--- config.mk ---
export PLATFORM = ihp-sg13g2
export DESIGN_NAME = player_check
export DESIGN_NICKNAME = d
export VERILOG_FILES = /design/src/rtl/simon_pkg.sv /design/src/rtl/btn_sync.sv /design/src/rtl/player_check.sv
export SDC_FILE = /design/constraint.sdc
export NUM_CORES = 1
export LEC_CHECK = 0
export BUFFER_PORTS_ARGS = -buffer_cell sg13g2_buf_2
export CAP_MARGIN = 10
export CORE_MARGIN = 20
export CORE_UTILIZATION = 51
export DETAILED_ROUTE_END_ITERATION = 8
export PLACE_DENSITY_LB_ADDON = 0.08
export REMOVE_ABC_BUFFERS = 1
export SYNTH_ARGS = -nofsm -noshare
export SYNTH_HDL_FRONTEND = slang
export SYNTH_SLANG_ARGS = --single-unit
--- constraint.sdc ---
create_clock -name clk -period 2.18 [get_ports clk]
set_clock_uncertainty 0.2 [all_clocks]
set_input_delay 0.545 -clock clk [delete_from_list [all_inputs] [get_ports clk]]
set_output_delay 0.545 -clock clk [all_outputs]
set_load 0.01 [all_outputs]
--- src/rtl/simon_pkg.sv ---
// Shared types for the Simon player-input checker: colour codes, FSM states
// and small button-decoding helpers.
package simon_pkg;

    typedef logic [2:0] colour_t;

    localparam colour_t COL_0 = 3'b000;
    localparam colour_t COL_1 = 3'b001;
    localparam colour_t COL_2 = 3'b010;
    localparam colour_t COL_3 = 3'b011;

    typedef enum logic [2:0] {
        IDLE,
        WAIT_PRESS,
        DEBOUNCE,
        EVAL,
        WAIT_RELEASE
    } state_t;

    function automatic logic is_onehot(input logic [3:0] v);
        return (v != 4'b0000) && ((v & (v - 4'd1)) == 4'b0000);
    endfunction

    function automatic colour_t btn_to_colour(input logic [3:0] btn);
        colour_t c;
        case (btn)
            4'b0001: c = COL_0;
            4'b0010: c = COL_1;
            4'b0100: c = COL_2;
            4'b1000: c = COL_3;
            default: c = COL_0;
        endcase
        return c;
    endfunction

endpackage

--- src/rtl/btn_sync.sv ---
// Two-flop synchronizer bringing the raw asynchronous buttons into clk.
module btn_sync (
    input  logic       clk,
    input  logic       reset_n,
    input  logic [3:0] din,
    output logic [3:0] dout
);

    logic [3:0] meta;

    always_ff @(posedge clk or negedge reset_n) begin
        if (!reset_n) begin
            meta <= '0;
            dout <= '0;
        end else begin
            meta <= din;
            dout <= meta;
        end
    end

endmodule

--- src/rtl/player_check.sv ---
// Debounces player presses and checks them against the stored colour sequence.
// Optional per-press timeout is compiled in with PLAYER_TIMEOUT_EN.
//
// state        | meaning
// IDLE         | waiting for start, busy low
// WAIT_PRESS   | waiting for a single synchronized button
// DEBOUNCE     | latched button must stay unchanged DEBOUNCE_CYCLES clocks
// EVAL         | one cycle: compare code with segment[check_idx]
// WAIT_RELEASE | buttons must read zero DEBOUNCE_CYCLES clocks in a row
module player_check
    import simon_pkg::*;
#(
    parameter int unsigned DEBOUNCE_CYCLES = 4,
    parameter int unsigned TIMEOUT_CYCLES  = 1000000
) (
    input  logic            clk,
    input  logic            reset_n,
    input  logic [3:0]      player_input,
    input  logic [31:0][2:0] segment,
    input  logic [4:0]      round_len,
    input  logic            start,
    output logic            busy,
    output logic            code_valid,
    output logic [2:0]      code,
    output logic            match,
    output logic            mismatch,
    output logic            round_done,
    output logic            timeout,
    output logic [4:0]      check_idx
);

    localparam logic [7:0] DB_LAST = 8'(DEBOUNCE_CYCLES - 1);

    if (DEBOUNCE_CYCLES < 1 || DEBOUNCE_CYCLES > 255) begin : g_bad_debounce
        $error("DEBOUNCE_CYCLES must be 1..255");
    end
    if (TIMEOUT_CYCLES < 1) begin : g_bad_timeout
        $error("TIMEOUT_CYCLES must be at least 1");
    end

    state_t     state_q, state_d;
    logic [3:0] btn_s;
    logic [3:0] latched_q, latched_d;
    logic [7:0] cnt_q, cnt_d;
    logic       ret_idle_q, ret_idle_d;
    logic [4:0] idx_d;
    colour_t    code_d;
    logic       code_valid_d, match_d, mismatch_d, round_done_d;
    logic       tmo_hit;

    btn_sync u_sync (
        .clk     (clk),
        .reset_n (reset_n),
        .din     (player_input),
        .dout    (btn_s)
    );

    assign busy = (state_q != IDLE);

`ifdef PLAYER_TIMEOUT_EN
    localparam int TW = $clog2(TIMEOUT_CYCLES + 1);
    logic [TW-1:0] tcnt_q, tcnt_d;

    assign tmo_hit = (tcnt_q == TW'(TIMEOUT_CYCLES - 1));

    // Budget covers the whole press: debounce restarts do not refill it.
    always_comb begin
        tcnt_d = tcnt_q;
        if (state_d == WAIT_PRESS && (state_q == IDLE || state_q == WAIT_RELEASE))
            tcnt_d = '0;
        else if (state_q == WAIT_PRESS || state_q == DEBOUNCE)
            tcnt_d = tcnt_q + TW'(1);
    end

    always_ff @(posedge clk or negedge reset_n) begin
        if (!reset_n) begin
            tcnt_q  <= '0;
            timeout <= 1'b0;
        end else begin
            tcnt_q  <= tcnt_d;
            timeout <= tmo_hit && (state_q == WAIT_PRESS || state_q == DEBOUNCE);
        end
    end
`else
    assign tmo_hit = 1'b0;
    assign timeout = 1'b0;
`endif

    always_comb begin
        state_d      = state_q;
        latched_d    = latched_q;
        cnt_d        = cnt_q;
        ret_idle_d   = ret_idle_q;
        idx_d        = check_idx;
        code_d       = code;
        code_valid_d = 1'b0;
        match_d      = 1'b0;
        mismatch_d   = 1'b0;
        round_done_d = 1'b0;
        case (state_q)
            IDLE: begin
                if (start) begin
                    state_d = WAIT_PRESS;
                    idx_d   = '0;
                end
            end
            WAIT_PRESS: begin
                if (tmo_hit) begin
                    mismatch_d = 1'b1;
                    state_d    = IDLE;
                end else if (is_onehot(btn_s)) begin
                    latched_d = btn_s;
                    cnt_d     = '0;
                    state_d   = DEBOUNCE;
                end
            end
            DEBOUNCE: begin
                if (tmo_hit) begin
                    mismatch_d = 1'b1;
                    state_d    = IDLE;
                end else if (btn_s != latched_q) begin
                    state_d = WAIT_PRESS;
                end else if (cnt_q == DB_LAST) begin
                    state_d = EVAL;
                end else begin
                    cnt_d = cnt_q + 8'd1;
                end
            end
            EVAL: begin
                code_valid_d = 1'b1;
                code_d       = btn_to_colour(latched_q);
                cnt_d        = '0;
                state_d      = WAIT_RELEASE;
                if (btn_to_colour(latched_q) == segment[check_idx]) begin
                    if (check_idx == round_len) begin
                        round_done_d = 1'b1;
                        ret_idle_d   = 1'b1;
                    end else begin
                        match_d    = 1'b1;
                        idx_d      = check_idx + 5'd1;
                        ret_idle_d = 1'b0;
                    end
                end else begin
                    mismatch_d = 1'b1;
                    ret_idle_d = 1'b1;
                end
            end
            WAIT_RELEASE: begin
                if (btn_s != 4'b0000)
                    cnt_d = '0;
                else if (cnt_q == DB_LAST)
                    state_d = ret_idle_q ? IDLE : WAIT_PRESS;
                else
                    cnt_d = cnt_q + 8'd1;
            end
            default: state_d = IDLE;
        endcase
    end

    always_ff @(posedge clk or negedge reset_n) begin
        if (!reset_n) begin
            state_q    <= IDLE;
            latched_q  <= '0;
            cnt_q      <= '0;
            ret_idle_q <= 1'b0;
            check_idx  <= '0;
            code       <= COL_0;
            code_valid <= 1'b0;
            match      <= 1'b0;
            mismatch   <= 1'b0;
            round_done <= 1'b0;
        end else begin
            state_q    <= state_d;
            latched_q  <= latched_d;
            cnt_q      <= cnt_d;
            ret_idle_q <= ret_idle_d;
            check_idx  <= idx_d;
            code       <= code_d;
            code_valid <= code_valid_d;
            match      <= match_d;
            mismatch   <= mismatch_d;
            round_done <= round_done_d;
        end
    end

endmodule

==> summary.txt, run 1 <==
Outcome
  • Outcome: finished, final reports clean

Floorplan
  • Tap Cells: 0
  • Core Area: between 0.009 and 0.01 mm^2
  • Ports: around 120
  • Initial Utilization: a little over half
  • FP Rows: 25
  • DIE WIDTH: ~140 um
  • Die height: between 100 and 150 um
  • DIE AREA: between 0.015 and 0.02 mm^2

Global routing
  • Overflow after GRT: 0
  • Vias in the first global route: 2498
  • GRT Resource Usage Total: ~8%
  • Initial antenna violation count: 0
  • First-pass GRT wire length: 17.06 mm
  • Largest net degree at the start of global routing: 9

Route
  • Vias per Instance: between 5 and 6
  • Wire per inst: 26.07 um
  • Top sig layer: Metal5
  • Drt drc: 0
  • Drt first-iter violations: between 150 and 200
  • Routed Antenna Nets: 0
  • First-pass DRT Iterations: 4
  • Vias post-DR: about 2500
  • Routed wl Metal3: about 4.4 mm
  • WL Metal2: about 6.8 mm
  • Routed WL: 11.39 mm
  • Metal4 wire length: about 250 um

Synthesis
  • Register area share after synthesis: between 30% and 40%
  • Largest family of logic cells by synthesized area: multiplexers
  • Post-Syn Instances: approximately 290
  • Post-synthesis simple-gate area fraction: 20.65%
  • Post-synthesis mux area share: a little over a fifth
  • Flops & latches, synth: 35
  • Post-synthesis xor/xnor area fraction: roughly 3.8%
  • Mapped Area: roughly 0.005 mm^2
  • Ys Warns: 1
  • Ys flop type: dfrbpq_1
  • Mean Syn Cell Area: about 17 um^2
  • Compound-Gate Fraction of Synth Area: 10.05%
  • Number of unique standard cell types used by synthesis: 33

Clocking
  • Clk slew on worst S/H paths: ~0.04 ns
  • Post-CTS Setup Bufs: 0
  • Root Driver: buf_4
  • Num CTS Buffers: 9
  • CTS tree: done
  • Worst-Skew Late Latency: about 0.22 ns
  • Clock sink count: 35
  • Max clock buf depth: 2
  • H-Tree Depth: 3

STA
  • Max-fanout violation count: 0
  • Clock period minus worst slack: between 2 and 2.5 ns
  • Max_slew headroom: 88.12%
  • Max Clk Rate: around 0.5 GHz
  • Final Max Slew Viols: 0
  • Setup slack after layout: 0.1712 ns
  • Setup TNS: 0 ns
  • RSZ-0062 raised after global routing: no
  • Final Hold Fails: 0
  • Final Cycle Share: 92.15%
  • Final setup vio count: 0
  • Worst slew pin tran: about 0.30 ns

Layout
  • Diode count: 0
  • Nets@finish: between 500 and 600
  • FF/Latch Area: around 0.0017 mm^2
  • Core Util, Final: about 66%
  • Most frequent cells in the layout: 122 x buf_2, 34 x dfrbpq_1, 27 x o21ai_1
  • Multi-input logic area: between 0.002 and 0.003 mm^2
  • Most common cell after layout, fill and taps aside: buf_2
  • Filler Cells Inserted: ~480
  • Share of cells above drive strength 1: between 30 and 40%
  • Final std cells w/o fill: between 400 and 500
  • Layout area overhead: 24.17%

Setup path
  • Setup slack, reg-to-reg: 0.17 ns
  • Most frequent cell on the critical path: buf_1
  • CP Max Fanout: 7
  • CP cell instances: buf_4 -> buf_1 -> mux2_1 -> a221oi_1 -> nand2_1 -> nand3_1 -> a21oi_2 -> nor4_2 -> buf_1 -> o21ai_1 -> a21o_1
  • Critical R2R Launch: check_idx[2]
  • CP max stage delay: between 0.2 and 0.3 ns
  • Slowest CP cell: dfrbpq_2
  • WP buf/inv: 3
  • CP required: about 2.1 ns
  • Reg-to-Reg End: check_idx[2]
  • Critical Path End Type: flop
  • CP Class: flop to flop
  • Worst R2R Path Depth: 11
  • Delay-heaviest family, CP: compound AO/OA/AOI/OAI gates
  • CP Data Arrival Time: 1.91 ns
  • Startpoint Class: flop

Worst hold path
  • WHS Endpoint: code[1]
  • Hold path cells: 2
  • HP Class: flop to flop
  • Hold Crit Start: code[1]

Job
  • Max-Cap Viols: 0

Place
  • IO buf count: approximately 120
  • Pre-CTS WS: -0.008104 ns
  • Gp weighted congestion: between 0.5 and 0.6
  • Placed Instances: roughly 420
  • Post-DP HPWL: between 9 and 10 mm

Pwr
  • Leak: approximately 230 nW
  • Cell Pwr Density: 346.7 mW/mm^2
  • Power, Total: 2.130 mW
  • VDD IR max: between 7 and 8 mV
## final cells by class
cell class                 count  share of cell area [%]
multi-input combinational    220                   45.19
clock buffer                   9                   2.126
tie                            2                  0.2363
clock inverter                 5                  0.4430
inverter                      13                   1.181
sequential                    35                   27.94
timing repair buffer         153                   22.89
## sequential cells by signal, summed over array words and instances (netlist names)
name / cells
code: 2
u_sync.dout: 4
check_idx: 5
mismatch: 1
ret_idle_q: 1
u_sync.meta: 4
state_q: 3
code_valid: 1
match: 1
round_done: 1
cnt_q: 8
latched_q: 4
## cell families (layout without fill, tap and decap cells)
family          Yosys count  in the layout
xor+xnor                 13             13
compound gates           50             50
simple gates            116            116
buf+inv                  33            180
other cells               1              2
mux                      41             41
flops                    35             35
## Yosys cell counts (all sizes together) (10+ instances only)
library cell	count	area, um^2
nor2	25	181.4
nand2b	10	90.72
dfrbpq	35	1715
nand3	13	117.9
inv	13	72.58
buf	20	388.3
nor3	12	108.9
o21ai	27	244.9
a21oi	12	114.3
mux2	26	486.3
nand2	26	188.7
mux4	15	571.5
## metal layers
layer   vias up  global-route usage (%)
Metal2     1092                   22.32
Metal5        -                       0
Metal3       46                   11.05
Metal1     1361                       -
Metal4        4                       0
## report_power, final
group	internal [mW]	switching (mW)
clock network	0.158	0.146
registers	1.02	0.0780
logic	0.375	0.351
total	1.55	0.575
## through the flow
| step | cell area, um^2 | hold slack (ns) |
|---|---|---|
| global route | 6144 | 0.1222 |
| floorplan | 4567 | -0.01642 |
| finish | 6144 | 0.09334 |
| CTS | 6124 | 0.09757 |
| detailed placement | 5900 | -0.01379 |
| global placement | 5900 | -0.01594 |
## what timing repair did
action,4_1_cts,5_1_grt
resized for setup,0,4
hold buffers,4,0
hold endpoints to repair,4,0
endpoints found under the setup margin,0,5
## worst min-delay path: cells and delay by family (launching register included)
| kind | cells | cell delay (ns) |
|---|---|---|
| flip-flops | 1 | 0.19 |
| AND/OR/NAND/NOR | 1 | 0.04 |
| AO/OA/AOI/OAI | 1 | 0.04 |
## how the worst max path moves through the flow
stage | start | endpoint | depth (start not counted)
after CTS | check_idx[2] | check_idx[3] | 10
after global placement | segment[13] | check_idx[3] | 10
after detailed placement | segment[7] | check_idx[3] | 10
after global routing | check_idx[2] | check_idx[2] | 11
final | check_idx[2] | check_idx[2] | 11
after floorplan | check_idx[2] | check_idx[3] | 7
Note: power is estimated with default switching activity, not from simulation.
==> run 2, diff against run 1 <==
PLACE_DENSITY = 0.82   (was unset)
PLACE_DENSITY_LB_ADDON = unset   (was 0.08)
==> run 2 against run 1 <==
  * Routed wire length grew 7.1%
  * Die area is the same
  * Combinational power decreased by 0.6%
  * Register-to-register slack got worse by 0.07 ns
  * Critical path depth did not move
  * Clock-buffer cell count unchanged
  * Non-clock buffer count increased by 1
  * Critical endpoint is now check_idx[3]
  * Highest routed layer is now Metal4
==> summary.txt, run 2 (synthesis results as in run 1) <==
Worst hold path
  • WHS Endpoint: u_sync.dout[0]
  • HP Class: flop to flop
  • Hold path cells: 0 (-2)
  • Hold Crit Start: u_sync.meta[0]

Place
  • IO buf count: 119 (unchanged)
  • Gp weighted congestion: 0.6325 (+12%)
  • Placed Instances: 421 (+0.48%)
  • Post-DP HPWL: 10.28 mm (+6.9%)
  • DP Area: 0.005933 mm^2 (+0.55%)

Layout
  • Final std cells w/o fill: 438 (+0.23%)
  • Filler Cells Inserted: 476 (-0.21%)
  • Largest Register: cnt_q
  • Nets@finish: 543 (+0.18%)
  • Diode count: 0 (unchanged)
  • Largest registers: cnt_q x8, check_idx x5
  • FF/Latch Area: 0.001715 mm^2 (-0.11%)
  • Most frequent cells in the layout: 123 x buf_2, 35 x dfrbpq_1, 27 x o21ai_1
  • Max reg flops: 8 (unchanged)
  • Most common cell after layout, fill and taps aside: buf_2
  • Final instance area: 0.006151 mm^2 (+0.12%)
  • Layout area overhead: 24.31%
  • Multi-input logic area: 0.002776 mm^2 (unchanged)
  • Share of cells above drive strength 1: 33.79% (-0.077 points)

Route
  • Drt first-iter violations: 202 (+6.9%)
  • Vias post-DR: 2666 (+6.5%)
  • Vias per Instance: 6.087 (+6.3%)
  • Routed Antenna Nets: 0 (unchanged)
  • First-pass DRT Iterations: 4 (unchanged)
  • Wire per inst: 27.87 um (+6.9%)
  • Routed WL: 12.21 mm (+7.1%)
  • Drt drc: 0 (unchanged)

Setup path
  • Critical R2R Launch: check_idx[2]
  • CP Max Fanout: 8 (+1)
  • CP Data Arrival Time: 1.98 ns (+0.07 ns)
  • CP cell instances: buf_2 -> buf_2 -> mux2_2 -> nor2_1 -> nor4_1 -> nor4_2 -> xor2_1 -> nor4_2 -> buf_2 -> nand2b_1 -> a21o_1
  • Reg-to-Reg End: check_idx[3]
  • Setup slack, reg-to-reg: 0.11 ns (-0.07 ns)
  • Slowest CP cell: dfrbpq_1
  • CP max stage delay: 0.21 ns (-0.04 ns)
  • Most frequent cell on the critical path: buf_2
  • Delay-heaviest family, CP: simple AND/OR/NAND/NOR gates
  • Worst R2R Path Depth: 11 (unchanged)
  • CP Class: flop to flop
  • Startpoint Class: flop
  • WP buf/inv: 3 (unchanged)
  • Critical Path End Type: flop
  • CP required: 2.08 ns (about the same)

STA
  • Final Hold Fails: 0 (unchanged)
  • Setup TNS: 0 ns (unchanged)
  • WHS: 0.008844 ns (-0.08450 ns)
  • Worst slew pin tran: 0.2793 ns (-0.01860 ns)
  • Final Cycle Share: 95.14% (+3.0 points)
  • Final setup vio count: 0 (unchanged)
  • Clock period minus worst slack: 2.074 ns (+0.06522 ns)
  • Max Clk Rate: 0.4821 GHz (-3.1%)
  • RSZ-0062 raised after global routing: no
  • Max-fanout violation count: 0 (unchanged)
  • Max_slew headroom: 88.86% (+0.74 points)
  • Final Max Slew Viols: 0 (unchanged)

Clocking
  • Num CTS Buffers: 9 (unchanged)
  • Worst-Skew Late Latency: 0.22 ns (about the same)
  • Max clock buf depth: 2 (unchanged)
  • CTS tree: done
  • Clock sink count: 35 (unchanged)
  • Root Driver: buf_4
  • Clk slew on worst S/H paths: 0.04 ns (about the same)
  • H-Tree Depth: 3 (unchanged)

Global routing
  • Initial antenna violation count: 0 (unchanged)
  • GRT Resource Usage Total: 8.483% (+0.50 points)
  • Overflow after GRT: 0 (unchanged)
  • First-pass GRT wire length: 18.20 mm (+6.7%)
  • Vias in the first global route: 2676 (+7.1%)
  • Largest net degree at the start of global routing: 9 (unchanged)

Floorplan
  • Ports: 122 (unchanged)
  • FP Rows: 25 (unchanged)
  • Initial Utilization: 53.47% (unchanged)
  • DIE WIDTH: 138.5 um (unchanged)
  • Core Area: 0.009253 mm^2 (unchanged)
  • DIE AREA: 0.01918 mm^2 (unchanged)
  • Die height: 138.5 um (unchanged)
  • Tap Cells: 0 (unchanged)

Pwr
  • VDD IR max: 3.882 mV (-46%)
  • Power, Total: 2.130 mW (about the same)
  • Leak: 230.8 nW (-0.41%)
  • Cell Pwr Density: 346.3 mW/mm^2 (-0.12%)

Job
  • Max-Cap Viols: 0 (unchanged)

Outcome
  • Outcome: finished, final reports clean
==> run 2: report_power, final <==
group	internal [mW]	switching [mW]	total, mW
Combinational	0.375	0.347	0.722
Sequential	1.02	0.0829	1.10
Clock	0.158	0.144	0.302
Total	1.56	0.574	2.13
==> run 2: worst max-delay path by stage <==
stage / start / end / slack, ns / depth (start not counted)
3_3_place_gp: segment[19] / check_idx[3] / 0.10 / 10
3_5_place_dp: segment[13] / check_idx[3] / -0.008 / 10
6_report: check_idx[2] / check_idx[3] / 0.11 / 11
4_1_cts: check_idx[2] / check_idx[3] / 0.06 / 11
5_1_grt: check_idx[2] / check_idx[3] / 0.02 / 11
2_1_floorplan: check_idx[2] / check_idx[3] / -0.32 / 7
==> run 2: layer usage <==
metal / global-route usage (%) / wire length [um] / part of all wire (%)
Metal5: 0 / 0 / 0
Metal4: 0.5556 / 721 / 5.9
Metal3: 11.89 / 4676 / 38
Metal2: 22.97 / 6809 / 56
==> run 2: area by class of cell <==
cell class	count	share of cell area (%)
Multi-Input combinational cell	220	45.13
Sequential cell	35	27.88
Timing Repair Buffer	154	23.01
Clock buffer	9	2.124
Inverter	13	1.180
Clock inverter	5	0.4425
Tie cell	2	0.2360
==> run 2: repair_timing <==
action / 4_1_cts / 5_1_grt
setup buffers: 0 / 0
resized for setup: 0 / 1
endpoints found under the hold margin: 3 / 0
hold buffers: 3 / 0
setup endpoints to repair: 0 / 6
==> run 2: metrics by stage <==
| stage | setup WS [ns] | util (%) |
|---|---|---|
| finish | 0.1059 | 66.47 |
| global route | 0.01714 | 66.47 |
| CTS | 0.05768 | 66.35 |
| detailed placement | -0.007810 | 64.12 |
| global placement | 0.1033 | 64.12 |
| floorplan | -0.3236 | - |
==> run 3, diff against run 2 <==
PLACE_DENSITY = 0.83   (was 0.82)
SYNTH_HIERARCHICAL = 1   (was unset)
==> run 3 against run 2 <==
  * The run now ends with negative hold slack unresolved
  * Die area fell by 3.2%
  * Via count fell by 5.6%
  * Critical path type unchanged
  * Sequential power barely moved
  * Worst setup slack improved by 0.024 ns
  * Global-route usage rose by 0.55 points
  * Total power rose by 7.3%
  * Area after synthesis fell by 4.5%
  * Combinational power rose by 20%
==> summary.txt, run 3 <==
Route
  • Vias per Instance: 5.925 (-2.7%)
  • Vias post-DR: 2518 (-5.6%)
  • First-pass DRT Iterations: 4 (unchanged)
  • Drt first-iter violations: 98 (-51%)
  • Routed WL: 11.92 mm (-2.4%)
  • Wire per inst: 28.04 um (+0.60%)
  • Drt drc: 0 (unchanged)
  • Routed Antenna Nets: 0 (unchanged)

Layout
  • Largest Register: cnt_q
  • Nets@finish: 530 (-2.4%)
  • Layout area overhead: 27.84%
  • Most frequent cells in the layout: 125 x buf_2, 34 x dfrbpq_1, 30 x nor2_1
  • Final instance area: 0.006040 mm^2 (-1.8%)
  • Share of cells above drive strength 1: 33.18% (-0.61 points)
  • Max reg flops: 8 (unchanged)
  • Diode count: 0 (unchanged)
  • Most common cell after layout, fill and taps aside: buf_2
  • Largest registers: cnt_q x8, check_idx x5

STA
  • Worst slew pin tran: 0.3038 ns (+0.02445 ns)
  • Final Max Slew Viols: 0 (unchanged)
  • Final Hold Fails: 1 (+1)
  • Clock period minus worst slack: 2.050 ns (-0.02357 ns)
  • WHS: -0.001339 ns (-0.01018 ns)
  • Max Clk Rate: 0.4877 GHz (+1.1%)
  • Setup slack after layout: 0.1295 ns (+0.02357 ns)
  • RSZ-0062 raised after global routing: no
  • Final Cycle Share: 94.06% (-1.1 points)
  • Final setup vio count: 0 (unchanged)
  • Max-fanout violation count: 0 (unchanged)
  • Max_slew headroom: 87.88% (-0.98 points)

Synthesis
  • Ys Warns: 4 (+3)
  • Area leader, netlist: dfrbpq_1
  • Register area share after synthesis: 36.29% (+1.6 points)
  • Top cells by count, synth: 35 x dfrbpq_1, 30 x nor2_1, 27 x mux2_1
  • Number of unique standard cell types used by synthesis: 30 (-9.1%)
  • Mean Syn Cell Area: 17.12 um^2 (about the same)
  • Most frequent cell after synthesis: dfrbpq_1
  • Flops & latches, synth: 35 (unchanged)
  • Ys flop type: dfrbpq_1
  • Mapped Area: 0.004725 mm^2 (-4.5%)
  • Area contributors post-synth: dfrbpq_1 36%, mux4_1 13%, mux2_1 10%
  • Post-Syn Instances: 276 (-4.5%)
  • Post-synth top area share: 36.29% (+1.6 points)

Setup path
  • CP required: 2.09 ns (about the same)
  • Most frequent cell on the critical path: buf_1
  • Slowest CP cell: mux4_1
  • CP cell instances: buf_8 -> buf_1 -> mux4_1 -> a221oi_1 -> a22oi_1 -> xor2_1 -> nor4_2 -> buf_1 -> mux2_1 -> inv_1
  • CP Class: flop to flop
  • Startpoint Class: flop
  • CP max stage delay: 0.26 ns (+0.05 ns)
  • CP Max Fanout: 7 (-1)
  • Critical Path End Type: flop
  • CP Data Arrival Time: 1.96 ns (-0.02 ns)
  • Worst R2R Path Depth: 10 (-1)

Global routing
  • Vias in the first global route: 2637 (-1.5%)
  • Initial antenna violation count: 0 (unchanged)
  • Largest net degree at the start of global routing: 9 (unchanged)
  • Overflow after GRT: 0 (unchanged)
  • GRT Resource Usage Total: 9.032% (+0.55 points)
  • First-pass GRT wire length: 18.22 mm (about the same)

Pwr
  • Int Pwr: 1.633 mW (+5.0%)
  • Clock power frac: 13.2% (-1.0 points)
  • Comb pwr share: 37.9% (+4.0 points)
  • Sw frac: 28.51% (+1.5 points)
  • VDD IR max: 7.378 mV (+90%)
  • Cell Pwr Density: 378.2 mW/mm^2 (+9.2%)
  • Flop pwr share: 48.9% (-3.0 points)
  • Switching power: 0.6512 mW (+13%)
  • Leak: 207.3 nW (-10%)

Clocking
  • Worst-Skew Late Latency: 0.22 ns (about the same)
  • CTS tree: done
  • Clk slew on worst S/H paths: 0.04 ns (about the same)
  • Clock sink count: 35 (unchanged)
  • Max clock buf depth: 2 (unchanged)
  • H-Tree Depth: 3 (unchanged)
  • Root Driver: buf_4
  • Num CTS Buffers: 9 (unchanged)

Place
  • Pre-CTS WS: 0.03223 ns (+0.04004 ns)
  • IO buf count: 119 (unchanged)
  • Gp weighted congestion: 0.6306 (-0.30%)
  • Post-DP HPWL: 10.14 mm (-1.3%)
  • DP Area: 0.005841 mm^2 (-1.6%)

Worst hold path
  • HP Class: flop to flop
  • Hold path cells: 0 (unchanged)

Outcome
  • Failing checks: negative hold slack
  • Outcome: finished with violations

Floorplan
  • Die height: 136.3 um (-1.6%)
  • Ports: 122 (unchanged)
  • Core Area: 0.008709 mm^2 (-5.9%)
  • Initial Utilization: 54.25% (+0.78 points)
  • FP Rows: 24 (-4.0%)
  • Tap Cells: 0 (unchanged)
  • DIE WIDTH: 136.3 um (-1.6%)
  • DIE AREA: 0.01856 mm^2 (-3.2%)

Job
  • Max-Cap Viols: 0 (unchanged)
[run 3: cell count changes after synthesis, sizes merged, moves of 2 or more]
cell    change
nand3b      -7
buf         -6
nand3       -6
a22oi       +5
nor2        +5
nand2       -4
nor4        +4
a21oi       -3
nand2b      -3
o21ai       -3
and2        +2
or2         +2
or4         +2
[run 3: logic make-up after synthesis]
group                     Yosys count  share of synthesized area, %
and+or+nand+nor                   109                         20.05
DFF                                35                         36.29
AOI/OAI and AO/OA                  47                         9.825
buffers and inverters              27                         6.106
other                               1                        0.1536
muxes                              43                         23.27
xor gates and xnor gates           14                         4.301
[run 3: layout make-up]
cell class / instances / area [um^2]
fillers: 414 / 2669
clock inverters: 5 / 27.22
repair buffers: 148 / 1366
inverters: 13 / 70.76
tie cells: 2 / 14.52
clock buffers: 9 / 130.6
multi-input cells: 213 / 2714
flip-flops and latches: 35 / 1716
[run 3: power by group through the flow]
stage          Sequential (mW)  Combinational (mW)  Clock [mW]
6_report                  1.12               0.866       0.301
5_1_grt                   1.13               0.949       0.331
4_1_cts                   1.12               0.865       0.311
3_5_place_dp              1.13               0.860           0
3_3_place_gp              1.12               0.827           0
2_1_floorplan             1.15               0.533           0
[run 3: final timing paths]
| kind | endpoint | slack (ns) | start |
|---|---|---|---|
| worst min register to register | u_sync/dout[1] | -0.001 | u_sync/meta[1] |
| min in group asynchronous | ret_idle_q | 0.36 | reset_n |
| worst min-delay path | u_sync/dout[1] | -0.001 | u_sync/meta[1] |
| worst max register to register | check_idx[0] | 0.13 | check_idx[2] |
| max in group asynchronous | u_sync/dout[3] | 1.00 | reset_n |
| worst max-delay path | check_idx[0] | 0.13 | check_idx[2] |
[run 3: metrics by stage]
step	total power [mW]	TNS, ns	utilization, %	hold slack, ns	instances
detailed placement	1.986	0	67.06	-0.01578	408
CTS	2.294	0	69.06	0.0009831	423
floorplan	1.687	-1.378	-	-0.01642	263
global route	2.409	0	69.35	0.002040	425
finish	2.285	0	69.35	-0.001339	425
global placement	1.949	0	67.06	-0.01553	408
[run 3: worst max-delay path, delay by kind of cell, from the launching register on]
family | cells | cell delay, ns
compound gates | 2 | 0.30
mux | 2 | 0.42
simple gates | 1 | 0.23
flops | 1 | 0.23
buf+inv | 4 | 0.40
xor+xnor | 1 | 0.16
[run 3: metal layers]
| metal | global-route usage [%] | vias up | routed length, um |
|---|---|---|---|
| Metal5 | 0 | - | 0 |
| Metal3 | 14.15 | 67 | 5267 |
| Metal4 | 0.2318 | 0 | 325 |
| Metal1 | - | 1331 | - |
| Metal2 | 22.80 | 1120 | 6323 |
[run 3: what timing repair did]
| action | 4_1_cts | 5_1_grt |
|---|---|---|
| resized for setup | 0 | 4 |
| setup buffers | 0 | 2 |
| endpoints found under the hold margin | 1 | 0 |
| hold buffers | 1 | 0 |
| endpoints found under the setup margin | 0 | 5 |
